**config.mk**
```make
export PLATFORM = ihp-sg13g2
export DESIGN_NAME = fpu_result_queue
export DESIGN_NICKNAME = d
export VERILOG_FILES = /design/src/rtl/fpu_result_queue.sv
export SDC_FILE = /design/constraint.sdc
export NUM_CORES = 1
export LEC_CHECK = 0
export BUFFER_PORTS_ARGS = -buffer_cell sg13g2_buf_2
export CAP_MARGIN = 20
export CORE_MARGIN = 20
export CORE_UTILIZATION = 55
export CTS_CLUSTER_DIAMETER = 30
export DETAILED_ROUTE_END_ITERATION = 12
export GPL_ROUTABILITY_DRIVEN = 0
export GPL_TIMING_DRIVEN = 0
export MAX_ROUTING_LAYER = Metal4
export PLACE_DENSITY = 0.76
export SYNTH_ARGS = -nofsm -noshare
export SYNTH_HDL_FRONTEND = slang
export SYNTH_SLANG_ARGS = --single-unit
```
**constraint.sdc**
```tcl
create_clock -name clk -period 1.52 [get_ports clk]
set_input_delay 0.076 -clock clk [delete_from_list [all_inputs] [get_ports clk]]
set_output_delay 0.076 -clock clk [all_outputs]
set_load 0.02 [all_outputs]
```
**src/rtl/fpu_result_queue.sv**
```systemverilog
// fpu_result_queue: DEPTH-entry FIFO carrying FPU product words plus their
// error/overflow flags, with sticky exception status and a saturating
// overflow-event counter.
module fpu_result_queue #(
  parameter int unsigned DEPTH = 4
) (
  input  logic                     clk,
  input  logic                     reset,
  input  logic                     in_valid,
  output logic                     in_ready,
  input  logic [31:0]              in_result,
  input  logic                     in_error,
  input  logic                     in_overflow,
  output logic                     out_valid,
  input  logic                     out_ready,
  output logic [31:0]              out_result,
  output logic                     out_error,
  output logic                     out_overflow,
  output logic [$clog2(DEPTH):0]   count,
  input  logic                     clear_sticky,
  output logic                     sticky_error,
  output logic                     sticky_overflow,
  output logic                     sticky_nan,
  output logic [7:0]               ovf_events
);

  localparam int unsigned AW = $clog2(DEPTH);

  localparam logic [AW:0]   CNT_ONE  = (AW+1)'(1);
  localparam logic [AW:0]   CNT_FULL = (AW+1)'(DEPTH);
  localparam logic [AW-1:0] PTR_ONE  = AW'(1);
  localparam logic [AW-1:0] PTR_LAST = AW'(DEPTH - 1);

  // Each entry is {result, error, overflow}, kept together so they stay aligned.
  logic [33:0]   mem [DEPTH];
  logic [AW-1:0] wr_ptr;
  logic [AW-1:0] rd_ptr;

  logic push;
  logic pop;
  logic push_en;
  logic in_is_nan;

  // Handshake status derived from the registered occupancy only.
  always_comb begin
    in_ready  = (count < CNT_FULL);
    out_valid = (count != '0);
  end

  // Transfer qualifiers; reset suppresses both so a reset cycle changes nothing but the clear.
  always_comb begin
    push      = in_valid && in_ready;
    pop       = out_valid && out_ready;
    push_en   = push && !reset;
    in_is_nan = (in_result[30:23] == 8'hFF) && (in_result[22:0] != '0);
  end

  // Head entry presented to the consumer, forced to zero while the queue is empty.
  always_comb begin
    out_result   = '0;
    out_error    = 1'b0;
    out_overflow = 1'b0;
    if (out_valid) begin
      {out_result, out_error, out_overflow} = mem[rd_ptr];
    end
  end

  // Entry storage; not reset since occupancy alone decides what is visible.
  always_ff @(posedge clk) begin
    if (push_en) begin
      mem[wr_ptr] <= {in_result, in_error, in_overflow};
    end
  end

  // Circular-buffer pointers and occupancy count.
  always_ff @(posedge clk) begin
    if (reset) begin
      wr_ptr <= '0;
      rd_ptr <= '0;
      count  <= '0;
    end else begin
      if (push) begin
        wr_ptr <= (wr_ptr == PTR_LAST) ? '0 : wr_ptr + PTR_ONE;
      end
      if (pop) begin
        rd_ptr <= (rd_ptr == PTR_LAST) ? '0 : rd_ptr + PTR_ONE;
      end
      case ({push, pop})
        2'b10:   count <= count + CNT_ONE;
        2'b01:   count <= count - CNT_ONE;
        default: count <= count;
      endcase
    end
  end

  // Sticky exception bits and saturating overflow counter; a push in the
  // clearing cycle is applied after the clear so its set survives.
  always_ff @(posedge clk) begin
    if (reset) begin
      sticky_error    <= 1'b0;
      sticky_overflow <= 1'b0;
      sticky_nan      <= 1'b0;
      ovf_events      <= '0;
    end else begin
      if (clear_sticky) begin
        sticky_error    <= 1'b0;
        sticky_overflow <= 1'b0;
        sticky_nan      <= 1'b0;
        ovf_events      <= '0;
      end
      if (push) begin
        if (in_error) begin
          sticky_error <= 1'b1;
        end
        if (in_overflow) begin
          sticky_overflow <= 1'b1;
        end
        if (in_is_nan) begin
          sticky_nan <= 1'b1;
        end
        if (in_overflow) begin
          if (clear_sticky) begin
            ovf_events <= 8'd1;
          end else if (ovf_events != 8'hFF) begin
            ovf_events <= ovf_events + 8'd1;
          end
        end
      end
    end
  end

endmodule

```
**ihp-sg13g2_excerpts/config.mk**
```make
# Some lines of ihp-sg13g2/config.mk
# A value set with ?= is a default, which the design's own settings replace.
export DONT_USE_CELLS += \
sg13g2_lgcp_1 \
sg13g2_sighold \
sg13g2_slgcp_1 \
sg13g2_dfrbp_2
export IO_PLACER_V ?= Metal2
export IO_PLACER_H ?= Metal3
export MIN_ROUTING_LAYER    ?= Metal2
export MAX_ROUTING_LAYER    ?= Metal5
```
**ihp-sg13g2_excerpts/tech.lef**
```lef
# Some lines of ihp-sg13g2/lef/sg13g2_tech.lef
LAYER Metal1
  TYPE ROUTING ;
  DIRECTION HORIZONTAL ;
  PITCH 0.42 ;
  WIDTH 0.16 ;
END Metal1
LAYER Metal2
  TYPE ROUTING ;
  DIRECTION VERTICAL ;
  PITCH 0.48 ;
  WIDTH 0.20 ;
END Metal2
LAYER Metal3
  TYPE ROUTING ;
  DIRECTION HORIZONTAL ;
  PITCH 0.42 ;
  WIDTH 0.20 ;
END Metal3
LAYER Metal4
  TYPE ROUTING ;
  DIRECTION VERTICAL ;
  PITCH 0.48 ;
  WIDTH 0.20 ;
END Metal4
LAYER Metal5
  TYPE ROUTING ;
  DIRECTION HORIZONTAL ;
  PITCH 0.42 ;
  WIDTH 0.20 ;
END Metal5
# Some lines of ihp-sg13g2/lef/sg13g2_stdcell.lef
SITE CoreSite
  CLASS CORE ;
  SIZE 0.48 BY 3.78 ;
END CoreSite
```
**ihp-sg13g2_excerpts/setRC.tcl**
```tcl
# Some lines of ihp-sg13g2/setRC.tcl
# Resistance in kohm and capacitance in pF, per um of wire. Final timing uses extracted values instead.
set_layer_rc -layer Metal2 -resistance 2.53519E-03 -capacitance 1.69121E-04
set_layer_rc -layer Metal3 -resistance 1.54329E-03 -capacitance 1.82832E-04
set_layer_rc -layer Metal4 -resistance 6.31424E-04 -capacitance 1.66454E-04
set_layer_rc -layer Metal5 -resistance 6.84051E-04 -capacitance 8.57431E-05
set_wire_rc -signal -resistance 2.07259E-03 -capacitance 1.73072E-04
set_wire_rc -clock -resistance 2.48603E-03 -capacitance 1.44812E-04
```
**ihp-sg13g2_excerpts/cells.lib**
```liberty
/* Excerpt of the cell library that the flow read, with its values unchanged. It holds, for a
   selection of cell families, the type with the most total area after synthesis of run 1. Some
   cells of the worst setup path after layout of run 1 are included. Some of that path's arcs have
   their delay table, with only the index points near the path's slews and loads. Where several
   tables fit an arc's edges, the slowest sets its delay; tables that set no delay on this path are
   left out. Other cells, attributes and tables are omitted. */
/* ihp-sg13g2/lib/sg13g2_stdcell_typ_1p20V_25C.lib */
library (sg13g2_stdcell_typ_1p20V_25C) {
  delay_model : table_lookup;
  capacitive_load_unit (1,pf);
  leakage_power_unit : "1pW";
  time_unit : "1ns";
  voltage_unit : "1V";
  input_threshold_pct_fall : 50;
  input_threshold_pct_rise : 50;
  nom_temperature : 25;
  nom_voltage : 1.2;
  output_threshold_pct_fall : 50;
  output_threshold_pct_rise : 50;
  slew_lower_threshold_pct_fall : 20;
  slew_lower_threshold_pct_rise : 20;
  slew_upper_threshold_pct_fall : 80;
  slew_upper_threshold_pct_rise : 80;
  operating_conditions (sg13g2_stdcell_typ_1p20V_25C) {
    process : 1;
    temperature : 25;
    voltage : 1.2;
  }
  lu_table_template (TIMING_DELAY_7x7ds1) {
    variable_1 : input_net_transition;
    variable_2 : total_output_net_capacitance;
  }
  cell (sg13g2_and2_1) {
    area : 9.072;
    cell_leakage_power : 137.61;
    pin (X) {
      direction : "output";
      function : "(A*B)";
    }
    pin (A) {
      direction : "input";
      capacitance : 0.00254256;
    }
    pin (B) {
      direction : "input";
      capacitance : 0.00253612;
    }
  }
  cell (sg13g2_buf_8) {
    area : 23.5872;
    cell_leakage_power : 692.69;
    pin (X) {
      direction : "output";
      function : "A";
      timing () {
        related_pin : "A";
        timing_sense : positive_unate;
        timing_type : combinational;
        cell_fall (TIMING_DELAY_7x7ds1) {
          index_1 ("0.0186, 0.0966");
          index_2 ("0.001, 0.1872, 0.312");
          values ( \
            "0.0630408, 0.128584, 0.164302", \
            "0.100198, 0.166951, 0.202729" \
          );
        }
      }
    }
    pin (A) {
      direction : "input";
      capacitance : 0.00856578;
    }
  }
  cell (sg13g2_dfrbpq_1) {
    area : 48.9888;
    cell_leakage_power : 510.516;
    pin (Q) {
      direction : "output";
      function : "IQ";
    }
    pin (CLK) {
      direction : "input";
      capacitance : 0.00276968;
    }
    pin (D) {
      direction : "input";
      capacitance : 0.00141962;
    }
    pin (RESET_B) {
      direction : "input";
      capacitance : 0.00508666;
    }
    ff (IQ,IQN) {
      clear : "RESET_B'";
      clocked_on : "CLK";
      next_state : "D";
    }
  }
  cell (sg13g2_dfrbpq_2) {
    area : 50.8032;
    pin (Q) {
      direction : "output";
      function : "IQ";
      timing () {
        related_pin : "CLK";
        timing_sense : non_unate;
        timing_type : rising_edge;
        cell_fall (TIMING_DELAY_7x7ds1) {
          index_1 ("0.0186, 0.0966");
          index_2 ("0.001, 0.0468, 0.078");
          values ( \
            "0.166796, 0.229169, 0.264228", \
            "0.204373, 0.266674, 0.301771" \
          );
        }
      }
    }
    pin (CLK) {
      direction : "input";
      capacitance : 0.00277906;
    }
    pin (D) {
      direction : "input";
      capacitance : 0.00142328;
    }
    pin (RESET_B) {
      direction : "input";
      capacitance : 0.00513072;
    }
    ff (IQ,IQN) {
      clear : "RESET_B'";
      clocked_on : "CLK";
      next_state : "D";
    }
  }
  cell (sg13g2_mux2_1) {
    area : 18.144;
    cell_leakage_power : 246.339;
    pin (X) {
      direction : "output";
      function : "(!S*A0)+(S*A1)";
      timing () {
        related_pin : "S";
        timing_sense : negative_unate;
        timing_type : combinational;
        when : "(A0 * !A1)";
        cell_rise (TIMING_DELAY_7x7ds1) {
          index_1 ("0.174, 0.3294");
          index_2 ("0.001, 0.0234");
          values ( \
            "0.169573, 0.238893", \
            "0.198968, 0.268352" \
          );
        }
      }
    }
    pin (A0) {
      direction : "input";
      capacitance : 0.00278055;
    }
    pin (A1) {
      direction : "input";
      capacitance : 0.00288461;
    }
    pin (S) {
      direction : "input";
      capacitance : 0.00505031;
    }
  }
  cell (sg13g2_nand2b_2) {
    area : 14.5152;
    pin (Y) {
      direction : "output";
      function : "!(!A_N*B)";
      timing () {
        related_pin : "A_N";
        timing_sense : positive_unate;
        timing_type : combinational;
        cell_fall (TIMING_DELAY_7x7ds1) {
          index_1 ("0.0186, 0.0966, 0.174");
          index_2 ("0.001, 0.0468, 0.078");
          values ( \
            "0.0842136, 0.188233, 0.254974", \
            "0.122387, 0.226631, 0.293458", \
            "0.148539, 0.254066, 0.320917" \
          );
        }
      }
    }
    pin (A_N) {
      direction : "input";
      capacitance : 0.00219968;
    }
    pin (B) {
      direction : "input";
      capacitance : 0.00561566;
    }
  }
}
```
# [Cells and area after synthesis of run 1, for the excerpt's cell types]
[synth_cells_by_type] cell="dfrbpq_1" n=156 total_area_um2=7642.3
[synth_cells_by_type] cell="mux2_1" n=132 total_area_um2=2395.0
[synth_cells_by_type] cell="and2_1" n=36 total_area_um2=326.6
[synth_cells_by_type] cell="buf_8" n=11 total_area_um2=259.5
[synth_cells_by_type] cell="nand2b_2" n=1 total_area_um2=14.5
[synth_cells_by_type] cell="other types (31)" n=162 total_area_um2=2765.0
[synth_cells_by_type] cell="all cells" n=498 total_area_um2=13402.9

# [Worst setup path after layout of run 1, arc by arc]
# With extracted wires. A load is pins plus wire; the timer also models wire resistance, so a delay can differ from the table's value at that load.
[layout_path_start] path_kind="register to register" launch_clock_arrival_ns=0.3651
[layout_arcs] cell="dfrbpq_2" pins="CLK -> Q" edge_in_out="rise -> fall" wire_delay_in_ns=0.0000 input_slew_ns=0.0238 output_load_pF=0.0216 arc_delay_ns=0.1973 out_arrival_ns=0.5624
[layout_arcs] cell="buf_16" pins="A -> X" edge_in_out="fall -> fall" wire_delay_in_ns=0.0002 input_slew_ns=0.0457 output_load_pF=0.0096 arc_delay_ns=0.0775 out_arrival_ns=0.6401
[layout_arcs] cell="buf_4" pins="A -> X" edge_in_out="fall -> fall" wire_delay_in_ns=0.0001 input_slew_ns=0.0188 output_load_pF=0.0348 arc_delay_ns=0.0858 out_arrival_ns=0.7260
[layout_arcs] cell="nand2b_2" pins="A_N -> Y" edge_in_out="fall -> fall" wire_delay_in_ns=0.0003 input_slew_ns=0.0399 output_load_pF=0.0089 arc_delay_ns=0.1125 out_arrival_ns=0.8388
[layout_arcs] cell="buf_8" pins="A -> X" edge_in_out="fall -> fall" wire_delay_in_ns=0.0000 input_slew_ns=0.0442 output_load_pF=0.0392 arc_delay_ns=0.0885 out_arrival_ns=0.9274
[layout_arcs] cell="or4_1" pins="D -> X" edge_in_out="fall -> fall" wire_delay_in_ns=0.0009 input_slew_ns=0.0300 output_load_pF=0.0094 arc_delay_ns=0.1770 out_arrival_ns=1.1052
[layout_arcs] cell="buf_8" pins="A -> X" edge_in_out="fall -> fall" wire_delay_in_ns=0.0001 input_slew_ns=0.0607 output_load_pF=0.0941 arc_delay_ns=0.1151 out_arrival_ns=1.2204
[layout_arcs] cell="buf_16" pins="A -> X" edge_in_out="fall -> fall" wire_delay_in_ns=0.0025 input_slew_ns=0.0509 output_load_pF=0.0286 arc_delay_ns=0.0833 out_arrival_ns=1.3061
[layout_arcs] cell="buf_1" pins="A -> X" edge_in_out="fall -> fall" wire_delay_in_ns=0.0005 input_slew_ns=0.0223 output_load_pF=0.0687 arc_delay_ns=0.2099 out_arrival_ns=1.5166
[layout_arcs] cell="mux2_1" pins="S -> X" edge_in_out="fall -> rise" wire_delay_in_ns=0.0012 input_slew_ns=0.2158 output_load_pF=0.0057 arc_delay_ns=0.1920 out_arrival_ns=1.7098
[layout_path_end] t_arrival_ns=1.7098 required_time_ns=1.7668 setup_slack_ns=0.0570

==> results of run 1 <==
## worst min-delay path: cells and delay by family
family | cells | cell delay, ps
compound gates | 1 | 60
buf+inv | 1 | 80
mux | 1 | 110
## cells by family after synthesis
| logic type | share of synthesized area, % |
|---|---|
| xor+xnor | 0.6498 |
| simple gates | 6.958 |
| flops | 57.02 |
| compound gates | 1.759 |
| other cells | 0.05415 |
| mux | 28.28 |
| buf+inv | 5.280 |
## registers in the layout, indices dropped and copies added, names as in the netlist, named ones only
register,flops
rd_ptr,2
mem,136
sticky_overflow,1
ovf_events,8
sticky_error,1
count,3
wr_ptr,2
sticky_nan,1
## per-stage QoR
stage	util, %	setup WS (ps)
6_report	76.06	57.00
3_5_place_dp	65.90	-153.8
3_3_place_gp	65.10	308.3
5_1_grt	76.06	-0.5455
2_1_floorplan	-	389.6
4_1_cts	75.39	0.7799
## layout make-up
type	instances	area [um2]
flip-flops and latches	156	7646
fillers	883	5630
multi-input cells	294	5051
repair buffers	152	1796
clock buffers	49	1504
tie cells	156	1132
plain buffers	37	689.5
inverters	8	43.55
clock inverters	4	21.77
## repair_timing
item	in CTS	in global routing
resized for setup	38	17
hold buffers	35	0
gates cloned	0	0
setup endpoints to repair	129	31
setup buffers	1	4
pin swaps	1	1
endpoints found under the hold margin	139	0
## final timing paths
kind | from | depth (start not counted) | slack [ps] | end
worst max-delay path | count[2] | 9 | 60 | mem[3][6]
worst min register to register | sticky_overflow | 2 | 310 | sticky_overflow
worst max register to register | count[2] | 9 | 60 | mem[3][6]
worst min-delay path | in_valid | 3 | 9 | count[0]
## layout by cell type, fill, tap and decap left out, types with 12 or more instances in the layout
cell,netlist,final
sg13g2_buf_16,4,20
sg13g2_buf_1,9,18
sg13g2_dlygate4sd3_1,0,35
sg13g2_mux4_1,34,34
sg13g2_inv_1,8,12
sg13g2_tiehi,1,156
sg13g2_buf_2,11,96
sg13g2_a21oi_1,16,16
sg13g2_and2_1,36,33
sg13g2_buf_4,4,13
sg13g2_buf_8,11,56
sg13g2_dfrbpq_1,156,154
sg13g2_mux2_1,132,132
## power by group through the flow
stage          Combinational, mW  Sequential (mW)  Clock (mW)
3_5_place_dp                1.48             7.29           0
4_1_cts                     1.59             7.26        4.53
3_3_place_gp                1.41             7.24           0
6_report                    1.62             7.25        4.48
5_1_grt                     1.75             7.33        4.72
2_1_floorplan               1.14             7.16           0
## routing by layer
layer | track usage [%] | vias to the layer above | part of all wire [%]
Metal5 | - | - | 0
Metal1 | - | 2541 | -
Metal3 | 13.92 | 36 | 43
Metal4 | 0 | 0 | 0.55
Metal2 | 22.24 | 2192 | 56
==> out/summary.md, run 1 <==
• level count of the clock H-tree: 5
• wire length after detailed routing: 24,790 um
• detailed-routed wire length on Metal3: 10,710 um
• count of final hold-check violations: 0
• startpoint types: flop
• Switching Power: 2.278 mW
• required time of the critical path: 1770 ps
• leakage component of the power: 522.4 nW
• later-pin clock latency in the skew report: 370 ps
• largest buffer count on any clock path: 3
• number of buffers inserted during clock tree synthesis: 49
• FF+latch count, synth: 156
• number of DRC violations after detailed routing: 0
• Total GRT Usage: 12.22%
• highest ir drop seen on vdd: 8.550 mV
• sequential fraction of design power: 54.3%
• number of max-slew violations in the final report: 0
• count of inserted tapcells: 0
• P&R area growth vs syn: 33.44%
• total setup violations reported at the end of the flow: 0
• wire length of the first global-routing pass: 38,870 um
• number of warnings printed during yosys synthesis: 1
• final cell count without fillers: 856
• pins over their fanout limit: 1
• Placement Rows: 40
• headroom to the max-slew limit: 88.25%
• Power Dens Cells: 746.6 nW/um2
• library cell with the highest instance count after synthesis: sg13g2_dfrbpq_1
• CP Max Fanout: 8
• Tightest Hold Check Type: in -> reg
• number of violations reported at the end of detailed-routing iteration 0: 151
• Clock Power Share: 33.6%
• critical path start-end classification: reg -> reg
• worst-case clock skew: 6.361 ps
• area of the core: 23,510 um2
• most area-consuming cells after synthesis: sg13g2_dfrbpq_1 (57%), sg13g2_mux2_1 (18%), sg13g2_mux4_1 (9.7%)
• clk root buf: sg13g2_buf_8
• number of instances in the synthesized netlist: 498
• Synth top cells by count: sg13g2_dfrbpq_1 (156), sg13g2_mux2_1 (132), sg13g2_and2_1 (36)
• Most used DFF post-synth: sg13g2_dfrbpq_1
• I/O Pins: 89
• Vias: 4,769
• Critical-path top delay cell: sg13g2_buf_1
• sum of negative setup slack: 0 ps
• Sinks on Clock Net: 156
• setup repair after global routing missed its margin: yes
• average cell area after synthesis: 26.91 um2
• min cycle time layout: 1463 ps
• antenna cell count: 0
• Worst Path Buf+Inv: 6
• Detailed Place HPWL: 18,160 um
• crit path cell chain: buf_16, buf_4, nand2b_2, buf_8, or4_1, buf_8, buf_16, buf_1, mux2_1
• Switching Fraction: 17.06%
• portion of the clock cycle consumed by the worst path in the final layout: 96.25%
• maximum frequency from static timing analysis: 683.5 MHz
• share of final-layout standard cells stronger than drive strength 1: 23.71%
• post-layout power: 13.35 mW
• worst path arrival time: 1710 ps
• Die W: 196.1 um
• final hold slack: 8.933 ps
• net count of the finished layout: 893
• part of the total power dissipated in combinational logic: 12.1%
• Area after DPL: 15,500 um2
• transition time at the pin with the least slew margin: 294.6 ps
• Design Area, Final: 17,880 um2
• Synth top area share: 57.02%
• reported max-cap violation count: 0
• DR vias/cell: 5.571
• TritonCTS clock tree: built
• number of iterations in the first detailed-routing pass: 4
• run status: finished with violations
• part of the Yosys area used for sequential elements: 57.02%
• internal power consumption: 11.07 mW
• vias in the first global route: 5,483
• crit-path max cell delay: 210 ps
• full die area: 38,460 um2
• Cell variety after synth: 36
• maximum number of pins on one net before global-route repair: 17
• Vert. Die Dim: 196.1 um
• initial antenna violation count: 0
• netlist area before placement: 13,400 um2
• Worst-path clk slew: 20 ps
• gate family responsible for the most delay along the worst path: buffers and inverters
• initial core utilization: 57.00%
• number of buffers added on ports: 86
• kind of capture point of the worst setup path: flop
• final routed wire length divided by cell count: 28.96 um
• length of routed Metal4 wiring: 137 um
• failing checks: max-fanout violations
• wire length on Metal2: 13,940 um
• GRT overflow: 0
• placed cell count: 765
• area leader, netlist: sg13g2_dfrbpq_1
• antenna violation net count after detailed routing: 0
Power figures use the tool's default switching activity.
==> run 2: changes to the inputs <==
PLACE_DENSITY = 0.78   (was 0.76)
==> run 2 against run 1 <==
Clock-buffer cell count stayed put. The flow still finishes with violations (max-fanout violations). Maximum frequency shrank 0.11%. Worst setup slack got worse by 1.6 ps. Highest routed layer unchanged. Wire length is 2.5% higher. Register-to-register slack barely moved. Combinational power about the same. Cell area grew 0.57%. Final cell count is 0.47% higher.
==> out/summary.md, run 2 (synthesis results as in run 1) <==
• transition time at the pin with the least slew margin: 282.6 ps
• registers with the most flip-flops: mem (136), ovf_events (8), count (3)
• Clock Power Share: 33.6%
• end point of the critical path: out_result[15]
• reported max-cap violation count: 0
• total setup violations reported at the end of the flow: 0
• number of buffers added on ports: 86
• count of final hold-check violations: 0
• Detailed Place HPWL: 18,470 um
• wire length after detailed routing: 25,410 um
• setup repair after global routing missed its margin: yes
• startpoint types: flop
• wire length of the first global-routing pass: 39,140 um
• Sinks on Clock Net: 156
• later-pin clock latency in the skew report: 380 ps
• highest ir drop seen on vdd: 7.503 mV
• min cycle time layout: 1465 ps
• final cell count without fillers: 860
• number of max-slew violations in the final report: 0
• count of inserted tapcells: 0
• kind of capture point of the worst setup path: output pin
• r2r worst-path depth: 9
• number of buffers inserted during clock tree synthesis: 49
• failing checks: max-fanout violations
• placed cell count: 765
• headroom to the max-slew limit: 88.73%
• level count of the clock H-tree: 5
• minimum setup slack in the final design: 55.36 ps
• Critical-path top delay cell: sg13g2_mux4_1
• worst path arrival time: 1390 ps
• maximum frequency from static timing analysis: 682.8 MHz
• Die W: 196.1 um
• largest reg by FF count: mem
• clk root buf: sg13g2_buf_8
• Design Area, Final: 17,990 um2
• vias in the first global route: 5,410
• largest buffer count on any clock path: 3
• Post-Place Setup Slack: -143.5 ps
• DR vias/cell: 5.656
• Worst-path clk slew: 20 ps
• I/O Pins: 89
• number of violations reported at the end of detailed-routing iteration 0: 251
• number of iterations in the first detailed-routing pass: 4
• initial antenna violation count: 0
• Filler Cell Count: 899
• reg2reg start: count[2]
• full die area: 38,460 um2
• Total GRT Usage: 12.38%
• net count of the finished layout: 897
• TritonCTS clock tree: built
• destination of the worst register-to-register timing path: mem[3][7]
• wire length on Metal2: 14,360 um
• post-layout power: 13.42 mW
• GRT overflow: 0
• maximum number of pins on one net before global-route repair: 17
• P&R area growth vs syn: 34.19%
• Power Dens Cells: 746.3 nW/um2
• antenna violation net count after detailed routing: 0
• sum of negative setup slack: 0 ps
• Area after DPL: 15,500 um2
• Vert. Die Dim: 196.1 um
• length of routed Metal4 wiring: 426 um
• most frequent cells in the layout: sg13g2_tiehi (156), sg13g2_dfrbpq_1 (154), sg13g2_mux2_1 (132)
• Vias: 4,864
• final routed wire length divided by cell count: 29.55 um
• worst-case clock skew: 8.852 ps
• CP Max Fanout: 8
• critical path start-end classification: reg -> out
• sequential standard cell area: 7646 um2
• sequential fraction of design power: 54.1%
• antenna cell count: 0
• most common cell after layout, fill and taps aside: sg13g2_tiehi
• area of the core: 23,510 um2
• required time of the critical path: 1440 ps
• number of flip-flops in the largest register: 136
• Placement Rows: 40
• internal power consumption: 11.09 mW
• register-to-register setup slack: 60 ps
• number of cells on the worst hold path: 3
• portion of the clock cycle consumed by the worst path in the final layout: 96.36%
• part of the total power dissipated in combinational logic: 12.3%
• crit path cell chain: buf_4, buf_2, buf_8, mux4_1, and2_1, buf_2
• initial core utilization: 57.00%
• most repeated library cell on the critical path: sg13g2_buf_2
• area of the multi-input gates: 5055 um2
• Switching Fraction: 17.35%
• detailed-routed wire length on Metal3: 10,620 um
• Tightest Hold Check Type: in -> reg
• pins over their fanout limit: 1
• crit-path max cell delay: 240 ps
• number of DRC violations after detailed routing: 0
• Switching Power: 2.329 mW
• leakage component of the power: 512.1 nW
• share of final-layout standard cells stronger than drive strength 1: 23.95%
• run status: finished with violations
-- run 2: cell count changes in the layout (fill, tap and decap cells not counted) --
cell and delta:
sg13g2_and2_1 -2, sg13g2_and2_2 +2, sg13g2_buf_8 +4, sg13g2_buf_1 -1
sg13g2_dlygate4sd3_1 +4, sg13g2_buf_4 -5, sg13g2_buf_2 +2
-- run 2: layer usage --
metal / part of all wire (%) / global-route usage [%] / vias to the layer above
Metal5: 0 / - / -
Metal1: - / - / 2552
Metal2: 57 / 23.56 / 2245
Metal3: 42 / 13.31 / 67
Metal4: 1.7 / 0 / 0
-- run 2: area by class of cell --
type	count	area share [%]
Sequential cell	156	42.51
Multi-Input combinational cell	294	28.10
Timing Repair Buffer	156	10.45
Clock buffer	49	8.363
Tie cell	156	6.295
Buffer	37	3.914
Inverter	8	0.2421
Clock inverter	4	0.1211
-- run 2: stage by stage --
step | hold WS, ps | util (%)
after global placement | 292.9 | 65.10
after global routing | 7.026 | 76.49
after CTS | 5.805 | 75.63
after floorplan | 199.5 | -
after detailed placement | 300.0 | 65.90
final | 18.32 | 76.49
-- run 2: worst max-delay path, delay by kind of cell, from the launching register on --
kind | cells | cell delay (ps)
buffers and inverters | 4 | 520
AND/OR/NAND/NOR | 1 | 90
flip-flops | 1 | 170
multiplexers | 1 | 240
-- run 2: how the worst min path moves through the flow --
stage | startpoint | end | slack [ps]
after CTS | in_valid | count[0] | 6
after floorplan | in_error | sticky_error | 200
final | in_valid | count[0] | 20
after global routing | in_valid | count[0] | 7
after global placement | in_result[31] | mem[2][33] | 290
after detailed placement | reset | ovf_events[0] | 300
-- run 2: power groups by stage --
stage | sequential (mW) | clock (mW) | combinational (mW)
2_1_floorplan | 7.16 | 0 | 1.14
3_3_place_gp | 7.24 | 0 | 1.42
3_5_place_dp | 7.29 | 0 | 1.49
4_1_cts | 7.26 | 4.54 | 1.59
5_1_grt | 7.33 | 4.74 | 1.77
6_report | 7.26 | 4.52 | 1.65
-- run 2: what timing repair did --
action | 4_1_cts | 5_1_grt
pin swaps | 1 | 1
setup endpoints to repair | 129 | 52
resized for setup | 35 | 24
hold buffers | 39 | 0
hold endpoints to repair | 141 | 0
setup buffers | 1 | 4
==> run 3: changes to the inputs <==
CELL_PAD_IN_SITES_DETAIL_PLACEMENT = 1   (was unset)
CELL_PAD_IN_SITES_GLOBAL_PLACEMENT = 2   (was unset)
CORE_UTILIZATION = 44   (was 55)
GPL_TIMING_DRIVEN = unset   (was 0)
PLACE_DENSITY = unset   (was 0.78)
PLACE_DENSITY_LB_ADDON = 0.1   (was unset)
==> run 3 against run 2 <==
The flow still finishes with violations (max-fanout violations). Die area grew 20%. Sequential cell count is the same. Core utilization shrank 18 points. Clock skew shrank 1.3 ps. Wire length grew 0.55%. Critical path depth shrank 1. Combinational power shrank 8%.
==> out/summary.md, run 3 (synthesis results as in run 1) <==
• run status: finished with violations
• failing checks: max-fanout violations
• Detailed Place HPWL: 19,000 um
• transition time at the pin with the least slew margin: 311.3 ps
• min cycle time layout: 1398 ps
• final routed wire length divided by cell count: 30.42 um
• vias in the first global route: 5,520
• Worst Path Buf+Inv: 3
• number of buffers added on ports: 88
• TritonCTS clock tree: built
• Metal3 track demand over resource in global routing: 12.51%
• Design Area, Final: 17,290 um2
• Global Route Metal4 Usage: 0.1648%
• leakage component of the power: 842.9 nW
• number of buffers inserted during clock tree synthesis: 49
• DR vias/cell: 5.521
• required time of the critical path: 1440 ps
• startpoint types: flop
• most frequent cells in the layout: sg13g2_tiehi (156), sg13g2_dfrbpq_1 (155), sg13g2_mux2_1 (132)
• r2r worst-path depth: 5
• level count of the clock H-tree: 5
• later-pin clock latency in the skew report: 370 ps
• area of the core: 29,640 um2
• wire length after detailed routing: 25,550 um
• most repeated library cell on the critical path: sg13g2_buf_8
• placed cell count: 749
• kind of capture point of the worst setup path: output pin
• Total GRT Usage: 10.73%
• pins over their fanout limit: 1
• total setup violations reported at the end of the flow: 0
• largest buffer count on any clock path: 3
• number of DRC violations after detailed routing: 0
• final cell count without fillers: 840
• Placement Rows: 45
• P&R area growth vs syn: 29.02%
• highest ir drop seen on vdd: 11.61 mV
• initial antenna violation count: 0
• count of inserted tapcells: 0
• most common cell after layout, fill and taps aside: sg13g2_tiehi
• number of violations reported at the end of detailed-routing iteration 0: 115
• Area after DPL: 15,130 um2
• worst path arrival time: 1320 ps
• initial core utilization: 45.22%
• gate family responsible for the most delay along the worst path: buffers and inverters
• Vert. Die Dim: 214.5 um
• wire length of the first global-routing pass: 40,050 um
• number of cells on the worst hold path: 3
• CP Max Fanout: 8
• registers with the most flip-flops: mem (136), ovf_events (8), count (3)
• I/O Pins: 89
• maximum frequency from static timing analysis: 715.3 MHz
• Vias: 4,638
• share of final-layout standard cells stronger than drive strength 1: 20.60%
• antenna violation net count after detailed routing: 0
• headroom to the max-slew limit: 87.59%
• sum of negative setup slack: 0 ps
• maximum number of pins on one net before global-route repair: 17
• full die area: 46,020 um2
• register-to-register setup slack: 230 ps
• Tightest Hold Check Type: in -> reg
• critical path start-end classification: reg -> out
• Worst-path clk slew: 30 ps
• Power Dens Cells: 769.6 nW/um2
• GRT overflow: 0
• busiest metal layer after global routing: Metal2
• number of cells on the critical path: 5
• Critical-path top delay cell: sg13g2_dfrbpq_2
• global routing Metal2 resource utilization: 19.01%
• number of max-slew violations in the final report: 0
• net count of the finished layout: 877
• crit path cell chain: buf_8, buf_8, mux4_1, and2_1, buf_2
• largest reg by FF count: mem
• crit-path max cell delay: 270 ps
• count of final hold-check violations: 0
• number of flip-flops in the largest register: 136
• number of iterations in the first detailed-routing pass: 4
• reported max-cap violation count: 0
• Sinks on Clock Net: 156
• antenna cell count: 0
• setup repair after global routing missed its margin: no
• worst-case clock skew: 7.598 ps
• clk root buf: sg13g2_buf_8
• portion of the clock cycle consumed by the worst path in the final layout: 91.97%
• Die W: 214.5 um
-- run 3: cell count changes in the layout (fill, tap and decap cells not counted) --
cell                  change
sg13g2_buf_8             -22
sg13g2_buf_1             +10
sg13g2_buf_4              -6
sg13g2_and2_1             +5
sg13g2_and2_2             -5
sg13g2_buf_2              +4
sg13g2_buf_16             -3
sg13g2_dlygate4sd3_1      -3
sg13g2_dfrbpq_1           +1
sg13g2_dfrbpq_2           -1
-- run 3: cell type report --
cell class              instances  area (um2)
repair buffers                173        1901
clock inverters                 4       21.77
multi-input cells             294        5046
fillers                      1681       12350
flip-flops and latches        156        7644
inverters                       8       43.55
clock buffers                  49        1504
tie cells                     156        1132
-- run 3: where the power goes --
part,total (mW),internal [mW],switching [mW]
logic,1.52,0.981,0.542
clock network,4.52,3.13,1.39
registers,7.26,6.90,0.363
total,13.3,11.0,2.30
-- run 3: timing repair --
item,4_1_cts,5_1_grt
cloned,0,0
hold buffers,36,0
setup buffers,2,0
gates resized for setup,3,5
endpoints found under the hold margin,139,0
pin swaps,1,0
endpoints found under the setup margin,23,34
-- run 3: per-layer routing --
| metal | up-vias | routed length (um) |
|---|---|---|
| Metal1 | 2502 | - |
| Metal2 | 2118 | 13940 |
| Metal3 | 18 | 11430 |
| Metal4 | 0 | 183 |
| Metal5 | - | 0 |
-- run 3: path summary, 6_finish.rpt --
kind	start	to
min reg2reg	sticky_overflow	sticky_overflow
max reg2reg	count[2]	mem[0][9]
min	reset	rd_ptr[0]
max	flop	out_result[22]
-- run 3: worst reg2reg max path, delay by kind of cell, from the launching register on --
family                 cells  stage delay, ps
buffers and inverters      2             380
DFF                        1             190
muxes                      1             220
and+or+nand+nor            2             370
-- run 3: stage by stage --
stage / setup WS, ps / power, mW / hold slack [ps] / util, %
6_report: 122.1 / 13.31 / 26.07 / 58.35
3_3_place_gp: 264.4 / 8.717 / 302.9 / 51.04
4_1_cts: 5.448 / 13.40 / 16.95 / 58.32
5_1_grt: 4.630 / 13.82 / 23.31 / 58.35
2_1_floorplan: 389.6 / 8.294 / 199.5 / -
3_5_place_dp: 205.2 / 8.781 / 304.7 / 51.04
